`src/rtl/conv_result_streamer.sv`:
```
// Captures a convolver result frame and streams it word by word
// over valid/ready, with optional round-half-up right-shift rescaling.
module conv_result_streamer #(
    parameter int LEN             = 2,
    parameter int SIGNAL_LENGTH_1 = 4,
    parameter int SHIFT           = 0,
    parameter int IDX_W           = 8
) (
    input  logic                                    clk,
    input  logic                                    rst_n,
    input  logic                                    conv_done,
    input  logic [(LEN+SIGNAL_LENGTH_1+1)*16:0]     conv_result,
    input  logic                                    clear_ovr,
    input  logic                                    out_ready,
    output logic                                    out_valid,
    output logic [15:0]                             out_data,
    output logic [IDX_W-1:0]                        out_index,
    output logic                                    out_last,
    output logic                                    busy,
    output logic                                    overrun,
    output logic [IDX_W-1:0]                        frame_count
);

    localparam int N_OUT = LEN + SIGNAL_LENGTH_1 + 1;
    localparam logic [IDX_W-1:0] LAST = IDX_W'(N_OUT - 1);

    typedef enum logic {S_IDLE, S_STREAM} state_t;

    state_t                 r_state;
    state_t                 w_state_nxt;
    logic                   r_done_q;
    logic [IDX_W-1:0]       r_idx;
    logic [IDX_W-1:0]       r_frame_cnt;
    logic                   r_ovr;
    logic [N_OUT*16-1:0]    r_buf;

    logic                   w_start;
    logic                   w_xfer;
    logic                   w_final;
    logic                   w_capture;
    logic                   w_streaming;
    logic [15:0]            w_head;
    logic [15:0]            w_scaled;
    logic                   w_unused;

    assign w_unused    = conv_result[N_OUT*16];
    assign w_streaming = (r_state == S_STREAM);
    assign w_start     = conv_done & ~r_done_q;
    assign w_xfer      = w_streaming & out_ready;
    assign w_final     = w_xfer & (r_idx == LAST);
    // A start on the final transfer is accepted as a back-to-back frame
    assign w_capture   = w_start & (~w_streaming | w_final);

    always_ff @(posedge clk or negedge rst_n) begin
        if (!rst_n) begin
            r_state <= S_IDLE;
        end else begin
            r_state <= w_state_nxt;
        end
    end

    always_comb begin
        w_state_nxt = r_state;
        case (r_state)
            S_IDLE: begin
                if (w_start) w_state_nxt = S_STREAM;
            end
            S_STREAM: begin
                if (w_final && !w_start) w_state_nxt = S_IDLE;
            end
            default: w_state_nxt = S_IDLE;
        endcase
    end

    always_comb begin
        out_valid   = w_streaming;
        busy        = w_streaming;
        out_data    = w_streaming ? w_scaled : 16'h0000;
        out_index   = w_streaming ? r_idx : '0;
        out_last    = w_streaming & (r_idx == LAST);
        overrun     = r_ovr;
        frame_count = r_frame_cnt;
    end

    always_ff @(posedge clk or negedge rst_n) begin
        if (!rst_n) begin
            r_done_q    <= 1'b0;
            r_idx       <= '0;
            r_frame_cnt <= '0;
            r_ovr       <= 1'b0;
        end else begin
            r_done_q <= conv_done;
            if (w_capture || w_final) begin
                r_idx <= '0;
            end else if (w_xfer) begin
                r_idx <= r_idx + 1'b1;
            end
            if (w_final) begin
                r_frame_cnt <= r_frame_cnt + 1'b1;
            end
            if (w_start && w_streaming && !w_final) begin
                r_ovr <= 1'b1;
            end else if (clear_ovr) begin
                r_ovr <= 1'b0;
            end
        end
    end

    // Word buffer shifts down on each transfer; head is always the next word
    always_ff @(posedge clk) begin
        if (w_capture) begin
            r_buf <= conv_result[N_OUT*16-1:0];
        end else if (w_xfer) begin
            r_buf <= {16'h0000, r_buf[N_OUT*16-1:16]};
        end
    end

    assign w_head = r_buf[15:0];

    generate
        if (SHIFT == 0) begin : g_noshift
            assign w_scaled = w_head;
        end else begin : g_shift
            localparam logic signed [16:0] RND = 17'(1 << (SHIFT - 1));
            logic signed [16:0] w_sum;
            assign w_sum    = $signed({w_head[15], w_head}) + RND;
            assign w_scaled = 16'(w_sum >>> SHIFT);
        end
    endgenerate

endmodule
```
`config.mk`:
```
export PLATFORM = ihp-sg13g2
export DESIGN_NAME = conv_result_streamer
export DESIGN_NICKNAME = d
export VERILOG_FILES = /design/src/rtl/conv_result_streamer.sv
export SDC_FILE = /design/constraint.sdc
export NUM_CORES = 1
export LEC_CHECK = 0
export BUFFER_PORTS_ARGS = -buffer_cell sg13g2_buf_2
export CAP_MARGIN = 20
export CORE_ASPECT_RATIO = 1.1
export CORE_MARGIN = 24
export CORE_UTILIZATION = 55
export DETAILED_ROUTE_END_ITERATION = 8
export PLACE_DENSITY_LB_ADDON = 0.08
export SLEW_MARGIN = 20
export SYNTH_ARGS = -nofsm -noshare
export SYNTH_HDL_FRONTEND = slang
export SYNTH_SLANG_ARGS = --single-unit
```
`constraint.sdc`:
```
create_clock -name clk -period 1.28 [get_ports clk]
set_input_delay 0.32 -clock clk [delete_from_list [all_inputs] [get_ports clk]]
set_output_delay 0.32 -clock clk [all_outputs]
set_load 0.01 [all_outputs]
```
`ihp-sg13g2_excerpts/config.mk`:
```
# Excerpt of ihp-sg13g2/config.mk
# A value set with ?= is a default, which the design's own settings replace.
export DONT_USE_CELLS += \
sg13g2_lgcp_1 \
sg13g2_sighold \
sg13g2_slgcp_1 \
sg13g2_dfrbp_2
export MIN_ROUTING_LAYER    ?= Metal2
export MAX_ROUTING_LAYER    ?= Metal5
```
`ihp-sg13g2_excerpts/tech.lef`:
```
# Excerpt of ihp-sg13g2/lef/sg13g2_tech.lef
LAYER Metal1
  TYPE ROUTING ;
  DIRECTION HORIZONTAL ;
  PITCH 0.42 ;
  WIDTH 0.16 ;
END Metal1
LAYER Metal2
  TYPE ROUTING ;
  DIRECTION VERTICAL ;
  PITCH 0.48 ;
  WIDTH 0.20 ;
END Metal2
LAYER Metal3
  TYPE ROUTING ;
  DIRECTION HORIZONTAL ;
  PITCH 0.42 ;
  WIDTH 0.20 ;
END Metal3
LAYER Metal4
  TYPE ROUTING ;
  DIRECTION VERTICAL ;
  PITCH 0.48 ;
  WIDTH 0.20 ;
END Metal4
LAYER Metal5
  TYPE ROUTING ;
  DIRECTION HORIZONTAL ;
  PITCH 0.42 ;
  WIDTH 0.20 ;
END Metal5
# Excerpt of ihp-sg13g2/lef/sg13g2_stdcell.lef
SITE CoreSite
  CLASS CORE ;
  SIZE 0.48 BY 3.78 ;
END CoreSite
```
`ihp-sg13g2_excerpts/setRC.tcl`:
```
# Excerpt of ihp-sg13g2/setRC.tcl
# Resistance in kohm and capacitance in pF, per um of wire. Final timing uses extracted values instead.
set_layer_rc -layer Metal2 -resistance 2.53519E-03 -capacitance 1.69121E-04
set_layer_rc -layer Metal3 -resistance 1.54329E-03 -capacitance 1.82832E-04
set_layer_rc -layer Metal4 -resistance 6.31424E-04 -capacitance 1.66454E-04
set_layer_rc -layer Metal5 -resistance 6.84051E-04 -capacitance 8.57431E-05
set_wire_rc -signal -resistance 2.07259E-03 -capacitance 1.73072E-04
set_wire_rc -clock -resistance 2.48603E-03 -capacitance 1.44812E-04
```
`ihp-sg13g2_excerpts/cells.lib`:
```
/* An excerpt, not the whole library; the values are those that the flow read. It holds, for a
   selection of cell families, the type with the most total area after synthesis. It also covers
   part of the worst setup path after synthesis. Delay tables are given for some arcs of that path,
   cut to the rows and columns near its slews and loads. Of an arc's conditions, only those that set
   its delay on the path are kept. The other tables are samples, cut to their first index points.
   Other cells, attributes and tables are omitted. */
/* ihp-sg13g2/lib/sg13g2_stdcell_typ_1p20V_25C.lib */
library (sg13g2_stdcell_typ_1p20V_25C) {
  delay_model : table_lookup;
  capacitive_load_unit (1,pf);
  leakage_power_unit : "1pW";
  time_unit : "1ns";
  voltage_unit : "1V";
  input_threshold_pct_fall : 50;
  input_threshold_pct_rise : 50;
  nom_temperature : 25;
  nom_voltage : 1.2;
  output_threshold_pct_fall : 50;
  output_threshold_pct_rise : 50;
  slew_lower_threshold_pct_fall : 20;
  slew_lower_threshold_pct_rise : 20;
  slew_upper_threshold_pct_fall : 80;
  slew_upper_threshold_pct_rise : 80;
  operating_conditions (sg13g2_stdcell_typ_1p20V_25C) {
    process : 1;
    temperature : 25;
    voltage : 1.2;
  }
  power_lut_template (POWER_7x7ds1) {
    variable_1 : input_transition_time;
    variable_2 : total_output_net_capacitance;
  }
  lu_table_template (TIMING_DELAY_7x7ds1) {
    variable_1 : input_net_transition;
    variable_2 : total_output_net_capacitance;
  }
  power_lut_template (passive_POWER_7x1ds1) {
    variable_1 : input_transition_time;
  }
  cell (sg13g2_a221oi_1) {
    area : 14.5152;
    cell_leakage_power : 157.856;
    pin (Y) {
      direction : "output";
      function : "!((A1*A2)+(B1*B2)+C1)";
      timing () {
        related_pin : "C1";
        timing_sense : negative_unate;
        timing_type : combinational;
        when : "(!A1 * !A2 * B1 * !B2)";
        cell_rise (TIMING_DELAY_7x7ds1) {
          index_1 ("0.0186, 0.0966, 0.174");
          index_2 ("0.001, 0.0234");
          values ( \
            "0.0608354, 0.227885", \
            "0.0892334, 0.26018", \
            "0.109292, 0.292247" \
          );
        }
      }
      internal_power () {
        related_pin : "C1";
        rise_power (POWER_7x7ds1) {
          index_1 ("0.0186, 0.0966");
          index_2 ("0.001, 0.0234");
          values ( \
            "0.00379407, 0.00411218", \
            "0.0036482, 0.00386888" \
          );
        }
      }
    }
    pin (A1) {
      direction : "input";
      capacitance : 0.00296655;
      rise_capacitance : 0.00294125;
      fall_capacitance : 0.00299185;
    }
    pin (A2) {
      direction : "input";
      capacitance : 0.00300247;
      rise_capacitance : 0.00305076;
      fall_capacitance : 0.00295419;
    }
    pin (B1) {
      direction : "input";
      capacitance : 0.00292453;
      rise_capacitance : 0.00291621;
      fall_capacitance : 0.00293285;
    }
    pin (B2) {
      direction : "input";
      capacitance : 0.00302059;
      rise_capacitance : 0.00308525;
      fall_capacitance : 0.00295594;
    }
    pin (C1) {
      direction : "input";
      capacitance : 0.0028559;
      rise_capacitance : 0.00293337;
      fall_capacitance : 0.00277843;
    }
  }
  cell (sg13g2_buf_1) {
    area : 7.2576;
    pin (X) {
      direction : "output";
      function : "A";
      timing () {
        related_pin : "A";
        timing_sense : positive_unate;
        timing_type : combinational;
        cell_rise (TIMING_DELAY_7x7ds1) {
          index_1 ("0.0186, 0.0966, 0.174");
          index_2 ("0.001, 0.0234, 0.039, 0.0648");
          values ( \
            "0.0497009, 0.115315, 0.158891, 0.230819", \
            "0.0829743, 0.149228, 0.192875, 0.26469", \
            "0.103788, 0.170779, 0.214343, 0.286279" \
          );
        }
      }
    }
    pin (A) {
      direction : "input";
      capacitance : 0.00226339;
      rise_capacitance : 0.00229273;
      fall_capacitance : 0.00223405;
    }
  }
  cell (sg13g2_buf_2) {
    area : 9.072;
    pin (X) {
      direction : "output";
      function : "A";
      timing () {
        related_pin : "A";
        timing_sense : positive_unate;
        timing_type : combinational;
        cell_rise (TIMING_DELAY_7x7ds1) {
          index_1 ("0.0186, 0.0966, 0.174");
          index_2 ("0.001, 0.0468");
          values ( \
            "0.0560683, 0.126202", \
            "0.0935084, 0.164723", \
            "0.117733, 0.190429" \
          );
        }
      }
    }
    pin (A) {
      direction : "input";
      capacitance : 0.00261926;
      rise_capacitance : 0.002663;
      fall_capacitance : 0.00257552;
    }
  }
  cell (sg13g2_buf_8) {
    area : 23.5872;
    cell_leakage_power : 692.69;
    pin (X) {
      direction : "output";
      function : "A";
    }
    pin (A) {
      direction : "input";
      capacitance : 0.00856578;
      rise_capacitance : 0.00870885;
      fall_capacitance : 0.00842272;
    }
  }
  cell (sg13g2_dfrbpq_1) {
    area : 48.9888;
    cell_leakage_power : 510.516;
    pin (Q) {
      direction : "output";
      function : "IQ";
    }
    pin (CLK) {
      direction : "input";
      capacitance : 0.00276968;
      rise_capacitance : 0.00296935;
      fall_capacitance : 0.00253673;
      internal_power () {
        rise_power (passive_POWER_7x1ds1) {
          index_1 ("0.0186, 0.0966");
          values ( \
            "0.0110468, 0.0106605" \
          );
        }
      }
    }
    pin (D) {
      direction : "input";
      capacitance : 0.00141962;
      rise_capacitance : 0.00140953;
      fall_capacitance : 0.00142972;
    }
    pin (RESET_B) {
      direction : "input";
      capacitance : 0.00508666;
      rise_capacitance : 0.00509659;
      fall_capacitance : 0.00507838;
    }
    ff (IQ,IQN) {
      clear : "RESET_B'";
      clocked_on : "CLK";
      next_state : "D";
    }
  }
  cell (sg13g2_inv_1) {
    area : 5.4432;
    cell_leakage_power : 63.0032;
    pin (Y) {
      direction : "output";
      function : "!(A)";
    }
    pin (A) {
      direction : "input";
      capacitance : 0.00286745;
      rise_capacitance : 0.0029192;
      fall_capacitance : 0.00281571;
    }
  }
  cell (sg13g2_nand2b_1) {
    area : 9.072;
    pin (Y) {
      direction : "output";
      function : "!(!A_N*B)";
      timing () {
        related_pin : "B";
        timing_sense : negative_unate;
        timing_type : combinational;
        cell_fall (TIMING_DELAY_7x7ds1) {
          index_1 ("0.0186, 0.0966");
          index_2 ("0.001, 0.0234");
          values ( \
            "0.0378554, 0.132506", \
            "0.0611691, 0.167966" \
          );
        }
      }
    }
    pin (A_N) {
      direction : "input";
      capacitance : 0.00224218;
      rise_capacitance : 0.0022721;
      fall_capacitance : 0.00221226;
    }
    pin (B) {
      direction : "input";
      capacitance : 0.00302537;
      rise_capacitance : 0.00314371;
      fall_capacitance : 0.00290704;
    }
  }
  cell (sg13g2_nor2_1) {
    area : 7.2576;
    cell_leakage_power : 82.9235;
    pin (Y) {
      direction : "output";
      function : "!(A+B)";
      timing () {
        related_pin : "B";
        timing_sense : negative_unate;
        timing_type : combinational;
        cell_fall (TIMING_DELAY_7x7ds1) {
          index_1 ("0.0966, 0.174");
          index_2 ("0.001, 0.0234, 0.039");
          values ( \
            "0.0431965, 0.119781, 0.157191", \
            "0.0545436, 0.154157, 0.198188" \
          );
        }
      }
    }
    pin (A) {
      direction : "input";
      capacitance : 0.00304068;
      rise_capacitance : 0.00301218;
      fall_capacitance : 0.00306918;
    }
    pin (B) {
      direction : "input";
      capacitance : 0.00291906;
      rise_capacitance : 0.00299277;
      fall_capacitance : 0.00284534;
    }
  }
  cell (sg13g2_o21ai_1) {
    area : 9.072;
    pin (Y) {
      direction : "output";
      function : "!((A1+A2)*B1)";
      timing () {
        related_pin : "A2";
        timing_sense : negative_unate;
        timing_type : combinational;
        cell_rise (TIMING_DELAY_7x7ds1) {
          index_1 ("0.0186, 0.0966, 0.174");
          index_2 ("0.001, 0.0234");
          values ( \
            "0.0584838, 0.216364", \
            "0.0878974, 0.251992", \
            "0.108542, 0.286795" \
          );
        }
      }
    }
    pin (A1) {
      direction : "input";
      capacitance : 0.00337155;
      rise_capacitance : 0.00346418;
      fall_capacitance : 0.00327892;
    }
    pin (A2) {
      direction : "input";
      capacitance : 0.0033406;
      rise_capacitance : 0.00352754;
      fall_capacitance : 0.00315366;
    }
    pin (B1) {
      direction : "input";
      capacitance : 0.00320963;
      rise_capacitance : 0.00329962;
      fall_capacitance : 0.00311964;
    }
  }
}
```
The excerpt's cells in the synthesized netlist

Cells by type:

| cell             | number | area of all instances (sq um) |
|---|---|---|
| dfrbpq_1         | 131    | 6417.5 |
| a221oi_1         | 96     | 1393.5 |
| inv_1            | 198    | 1077.8 |
| nor2_1           | 121    | 878.2 |
| buf_8            | 9      | 212.3 |
| buf_1            | 19     | 137.9 |
| buf_2            | 12     | 108.9 |
| o21ai_1          | 10     | 90.7 |
| nand2b_1         | 2      | 18.1 |
| other types (17) | 94     | 1036.0 |
| total            | 692    | 11370.8 |

Worst setup path after synthesis, arc by arc

OpenSTA, ideal clock, no wires.

Kind: input to register
Input arrival: 0.3200 ns

Arcs:

| cell     | timing arc | edge in and out | slew at the input (ns) | fanout | load (pF) | arc delay (ns) | arrival at the output (ns) |
|---|---|---|---|---|---|---|---|
| nand2b_1 | B->Y       | rise->fall      | 0.0000                 | 5      | 0.0178    | 0.1012         | 0.4212 |
| o21ai_1  | A2->Y      | fall->rise      | 0.1136                 | 1      | 0.0027    | 0.1049         | 0.5260 |
| buf_2    | A->X       | rise->rise      | 0.0773                 | 7      | 0.0164    | 0.1081         | 0.6342 |
| buf_2    | A->X       | rise->rise      | 0.0469                 | 10     | 0.0267    | 0.1092         | 0.7434 |
| buf_1    | A->X       | rise->rise      | 0.0656                 | 10     | 0.0299    | 0.1540         | 0.8974 |
| nor2_1   | B->Y       | rise->fall      | 0.1302                 | 1      | 0.0028    | 0.0550         | 0.9524 |
| a221oi_1 | C1->Y      | fall->rise      | 0.0369                 | 1      | 0.0014    | 0.0706         | 1.0230 |

Arrival time: 1.0230 ns
Data required time: 1.1421 ns
Setup slack: 0.1192 ns

==> qor.csv <==
stage,metric,value,unit
timing,timing.fmax,0.735,GHz
global_route,grtUsageTotal,9.37,%
timing,setup_ws,-80.0,ps
cts,clk_path_buf_depth,3,
die,initial_utilization,56.4,%
logic_synthesis,synthMuxAreaShare,0,%
timing,drv_fanout,1,
logic_synthesis,synth-compound-area-share,15.6,%
final_layout,final_area,16600,µm²
final_layout,areaGrowthSynthToFinish,45.8,%
setup_path,cp_max_fo,2,
timing,max_slew_margin,89.9,%
logic_synthesis,netlist_area,11400,µm²
placement,globalplace.congestion,0.568,
route,wl,26700,µm
power,p_leak,386,nW
final_layout,layout-drive-gt1-share,26.5,%
logic_synthesis,yosys.area.top_type,dfrbpq_1,
setup_path,start_kind,flip-flop,
cts,cts.sinks,131,
logic_synthesis,synth_top_area_share,56.4,%
logic_synthesis,synthDistinctLibCells,26,
global_route,grt_first_pass_wirelength,39000,µm
route,viasPerCell,5.32,
timing,worstMarginPinSlew,252,ps
die,fp-row-count,39,
worst_hold_path,hold_path.class,in2reg,
placement,postPlaceCellArea,14100,µm²
global_route,overflow,0,
logic_synthesis,synth_cells,692,
die,core,20200,µm²
cts,clock_latency,370,ps
timing,fin_hold_ws,55.0,ps
die,dieArea,36800,µm²
cts,numCtsBuffers,49,
cts,tritoncts,done,
route,vias,5681,
logic_synthesis,ys.flop_type,dfrbpq_1,
route,drc,0,
timing,finalCritPeriodShare,106,%
outcome,failed_checks,"max-fanout violations, negative setup slack",
cts,htreeDepth,5,
power,vdd_drop_max,10.3,mV
setup_path,crit_type,reg2out,
logic_synthesis,synth_most_common_cell,inv_1,
logic_synthesis,synthTopCellsByArea,"dfrbpq_1 56%, a221oi_1 12%, inv_1 9.5%",
logic_synthesis,ys_seq_elements,131,
timing,setup_tns,-99.9,ps
route,wl_per_cell,25.0,µm
die,die_w,185,µm
timing,setup_viol,5,
final_layout,num_antenna_cells,0,
cts,root_buffer,buf_8,
timing,drv_slew,0,
die,ios,154,
die,die_h,199,µm
flow_run,cap_violations,0,
outcome,outcome,"complete, but fails checks",
final_layout,final_nets,1184,
cts,cts.reportedPaths.clkPinSlew,30,ps
setup_path,cp.required,960,ps
timing,skew,8.06,ps
power,p_per_area,1030,nW/µm²
placement,portBuffers,152,
route,ant_nets,0,
logic_synthesis,synth_comb_area_leader,compound AO/OA/AOI/OAI gates,
logic_synthesis,yosys-top-cells-count,"198 x inv_1, 131 x dfrbpq_1, 121 x nor2_1",
global_route,grt_max_degree,17,
route,first_pass_iters,4,
logic_synthesis,synth_xor_area_share,1.15,%
route,drt_iter0_drc,391,
global_route,antenna_found_initial,0,
timing,final.min_clock_period,1360,ps
timing,rsz0062_at_grt,yes,
logic_synthesis,ys_warn_count,1,
global_route,grt_pass1_vias,5880,
timing,final-hold-violation-count,0,
setup_path,cp_data_arrival_time,1040,ps
logic_synthesis,yosys.area_share.simple,12.4,%
placement,dp.final_hpwl,19300,µm
setup_path,worst_setup_path_end_kind,primary output,
die,well_tap_count,0,
logic_synthesis,seq_area_frac_synth,56.4,%
logic_synthesis,syn_area_per_cell,16.4,µm²
==> area by class of cell <==
| type | count | area [µm²] |
|---|---|---|
| clock buffers | 49 | 1500 |
| fillers | 755 | 3580 |
| clock inverters | 3 | 16.3 |
| repair buffers | 258 | 3410 |
| inverters | 198 | 1080 |
| multi-input cells | 316 | 3340 |
| tie cells | 112 | 813 |
| flip-flops and latches | 131 | 6420 |
==> kinds of logic after synthesis <==
kind of cell,Yosys count
other,1
AO/OA/AOI/OAI,131
XOR/XNOR,9
AND/OR/NAND/NOR,176
buffers and inverters,244
flip-flops,131
==> layer usage <==
layer	wire length, µm	vias to the layer above	track usage (%)	part of all wire, %
Metal2	15300	2564	24.9	57
Metal4	702	2	0.0367	2.6
Metal3	10700	130	13.8	40
Metal1	-	2985	-	-
Metal5	14	-	0	0.052
==> flip-flops by register name, indices dropped and copies added, names as in the netlist <==
register     count
r_buf          112
busy             1
r_done_q         1
overrun          1
frame_count      8
r_idx            8
==> cell usage in the layout (no fill, tap or decap), types with 2 or more instances in the layout <==
cell      Yosys  layout
inv_1       198     200
buf_2        12     174
dfrbpq_1    131     127
nor2_1      121     119
tiehi         1     112
a221oi_1     96      96
buf_8         9      54
buf_16        0      38
buf_1        19      36
and2_1       23      22
a21o_1       16      16
o21ai_1      10      10
nand2_1       9       8
xnor2_1       8       8
a21oi_1       7       6
nand3_1       6       6
or3_1         5       5
buf_4         6       5
dfrbpq_2      0       4
nand4_1       3       3
nor2_2        0       2
and3_1        2       2
nand2b_1      2       2
a21oi_2       1       2
nor2b_1       2       2
and4_1        2       2
==> critical path, stage by stage (launching register included) <==
cell	delay, ps
dfrbpq_2	190
nor4_2	170
and3_1	160
and2_1	90
buf_2	80
==> power breakdown <==
group | total [mW] | switching [mW] | internal, mW
clock | 5.20 | 1.50 | 3.70
sequential | 8.16 | 0.560 | 7.60
combinational | 3.71 | 1.81 | 1.90
total | 17.1 | 3.87 | 13.2
==> path summary, 6_finish.rpt <==
check / startpoint / to / slack (ps) / cells after the start
max: r_idx[5] / out_last / -80 / 4
min: conv_done / r_done_q / 50 / 1
max reg2reg: r_idx[5] / r_buf[45] / -10 / 9
min reg2reg: frame_count[7] / frame_count[7] / 290 / 1
max in group asynchronous: rst_n / frame_count[7] / 790 / 2
min in group asynchronous: rst_n / frame_count[1] / 180 / 1
==> repair_timing <==
| item | 4_1_cts | 5_1_grt |
|---|---|---|
| gates resized for setup | 19 | 67 |
| pin swaps | 4 | 106 |
| gates cloned | 0 | 0 |
| hold buffers | 0 | 0 |
| setup endpoints to repair | 32 | 135 |
| setup buffers | 6 | 12 |
==> per-stage QoR <==
step	total power [mW]	setup slack [ps]	utilization, %	std cells
2_1_floorplan	9.91	119	-	803
3_3_place_gp	11.2	-50.3	69.8	1001
3_5_place_dp	11.3	-93.4	69.8	1001
4_1_cts	16.7	-84.5	77.9	1059
5_1_grt	17.8	-168	82.2	1067
6_report	17.1	-80.0	82.2	1067
Note: power is estimated with default switching activity, not from simulation.
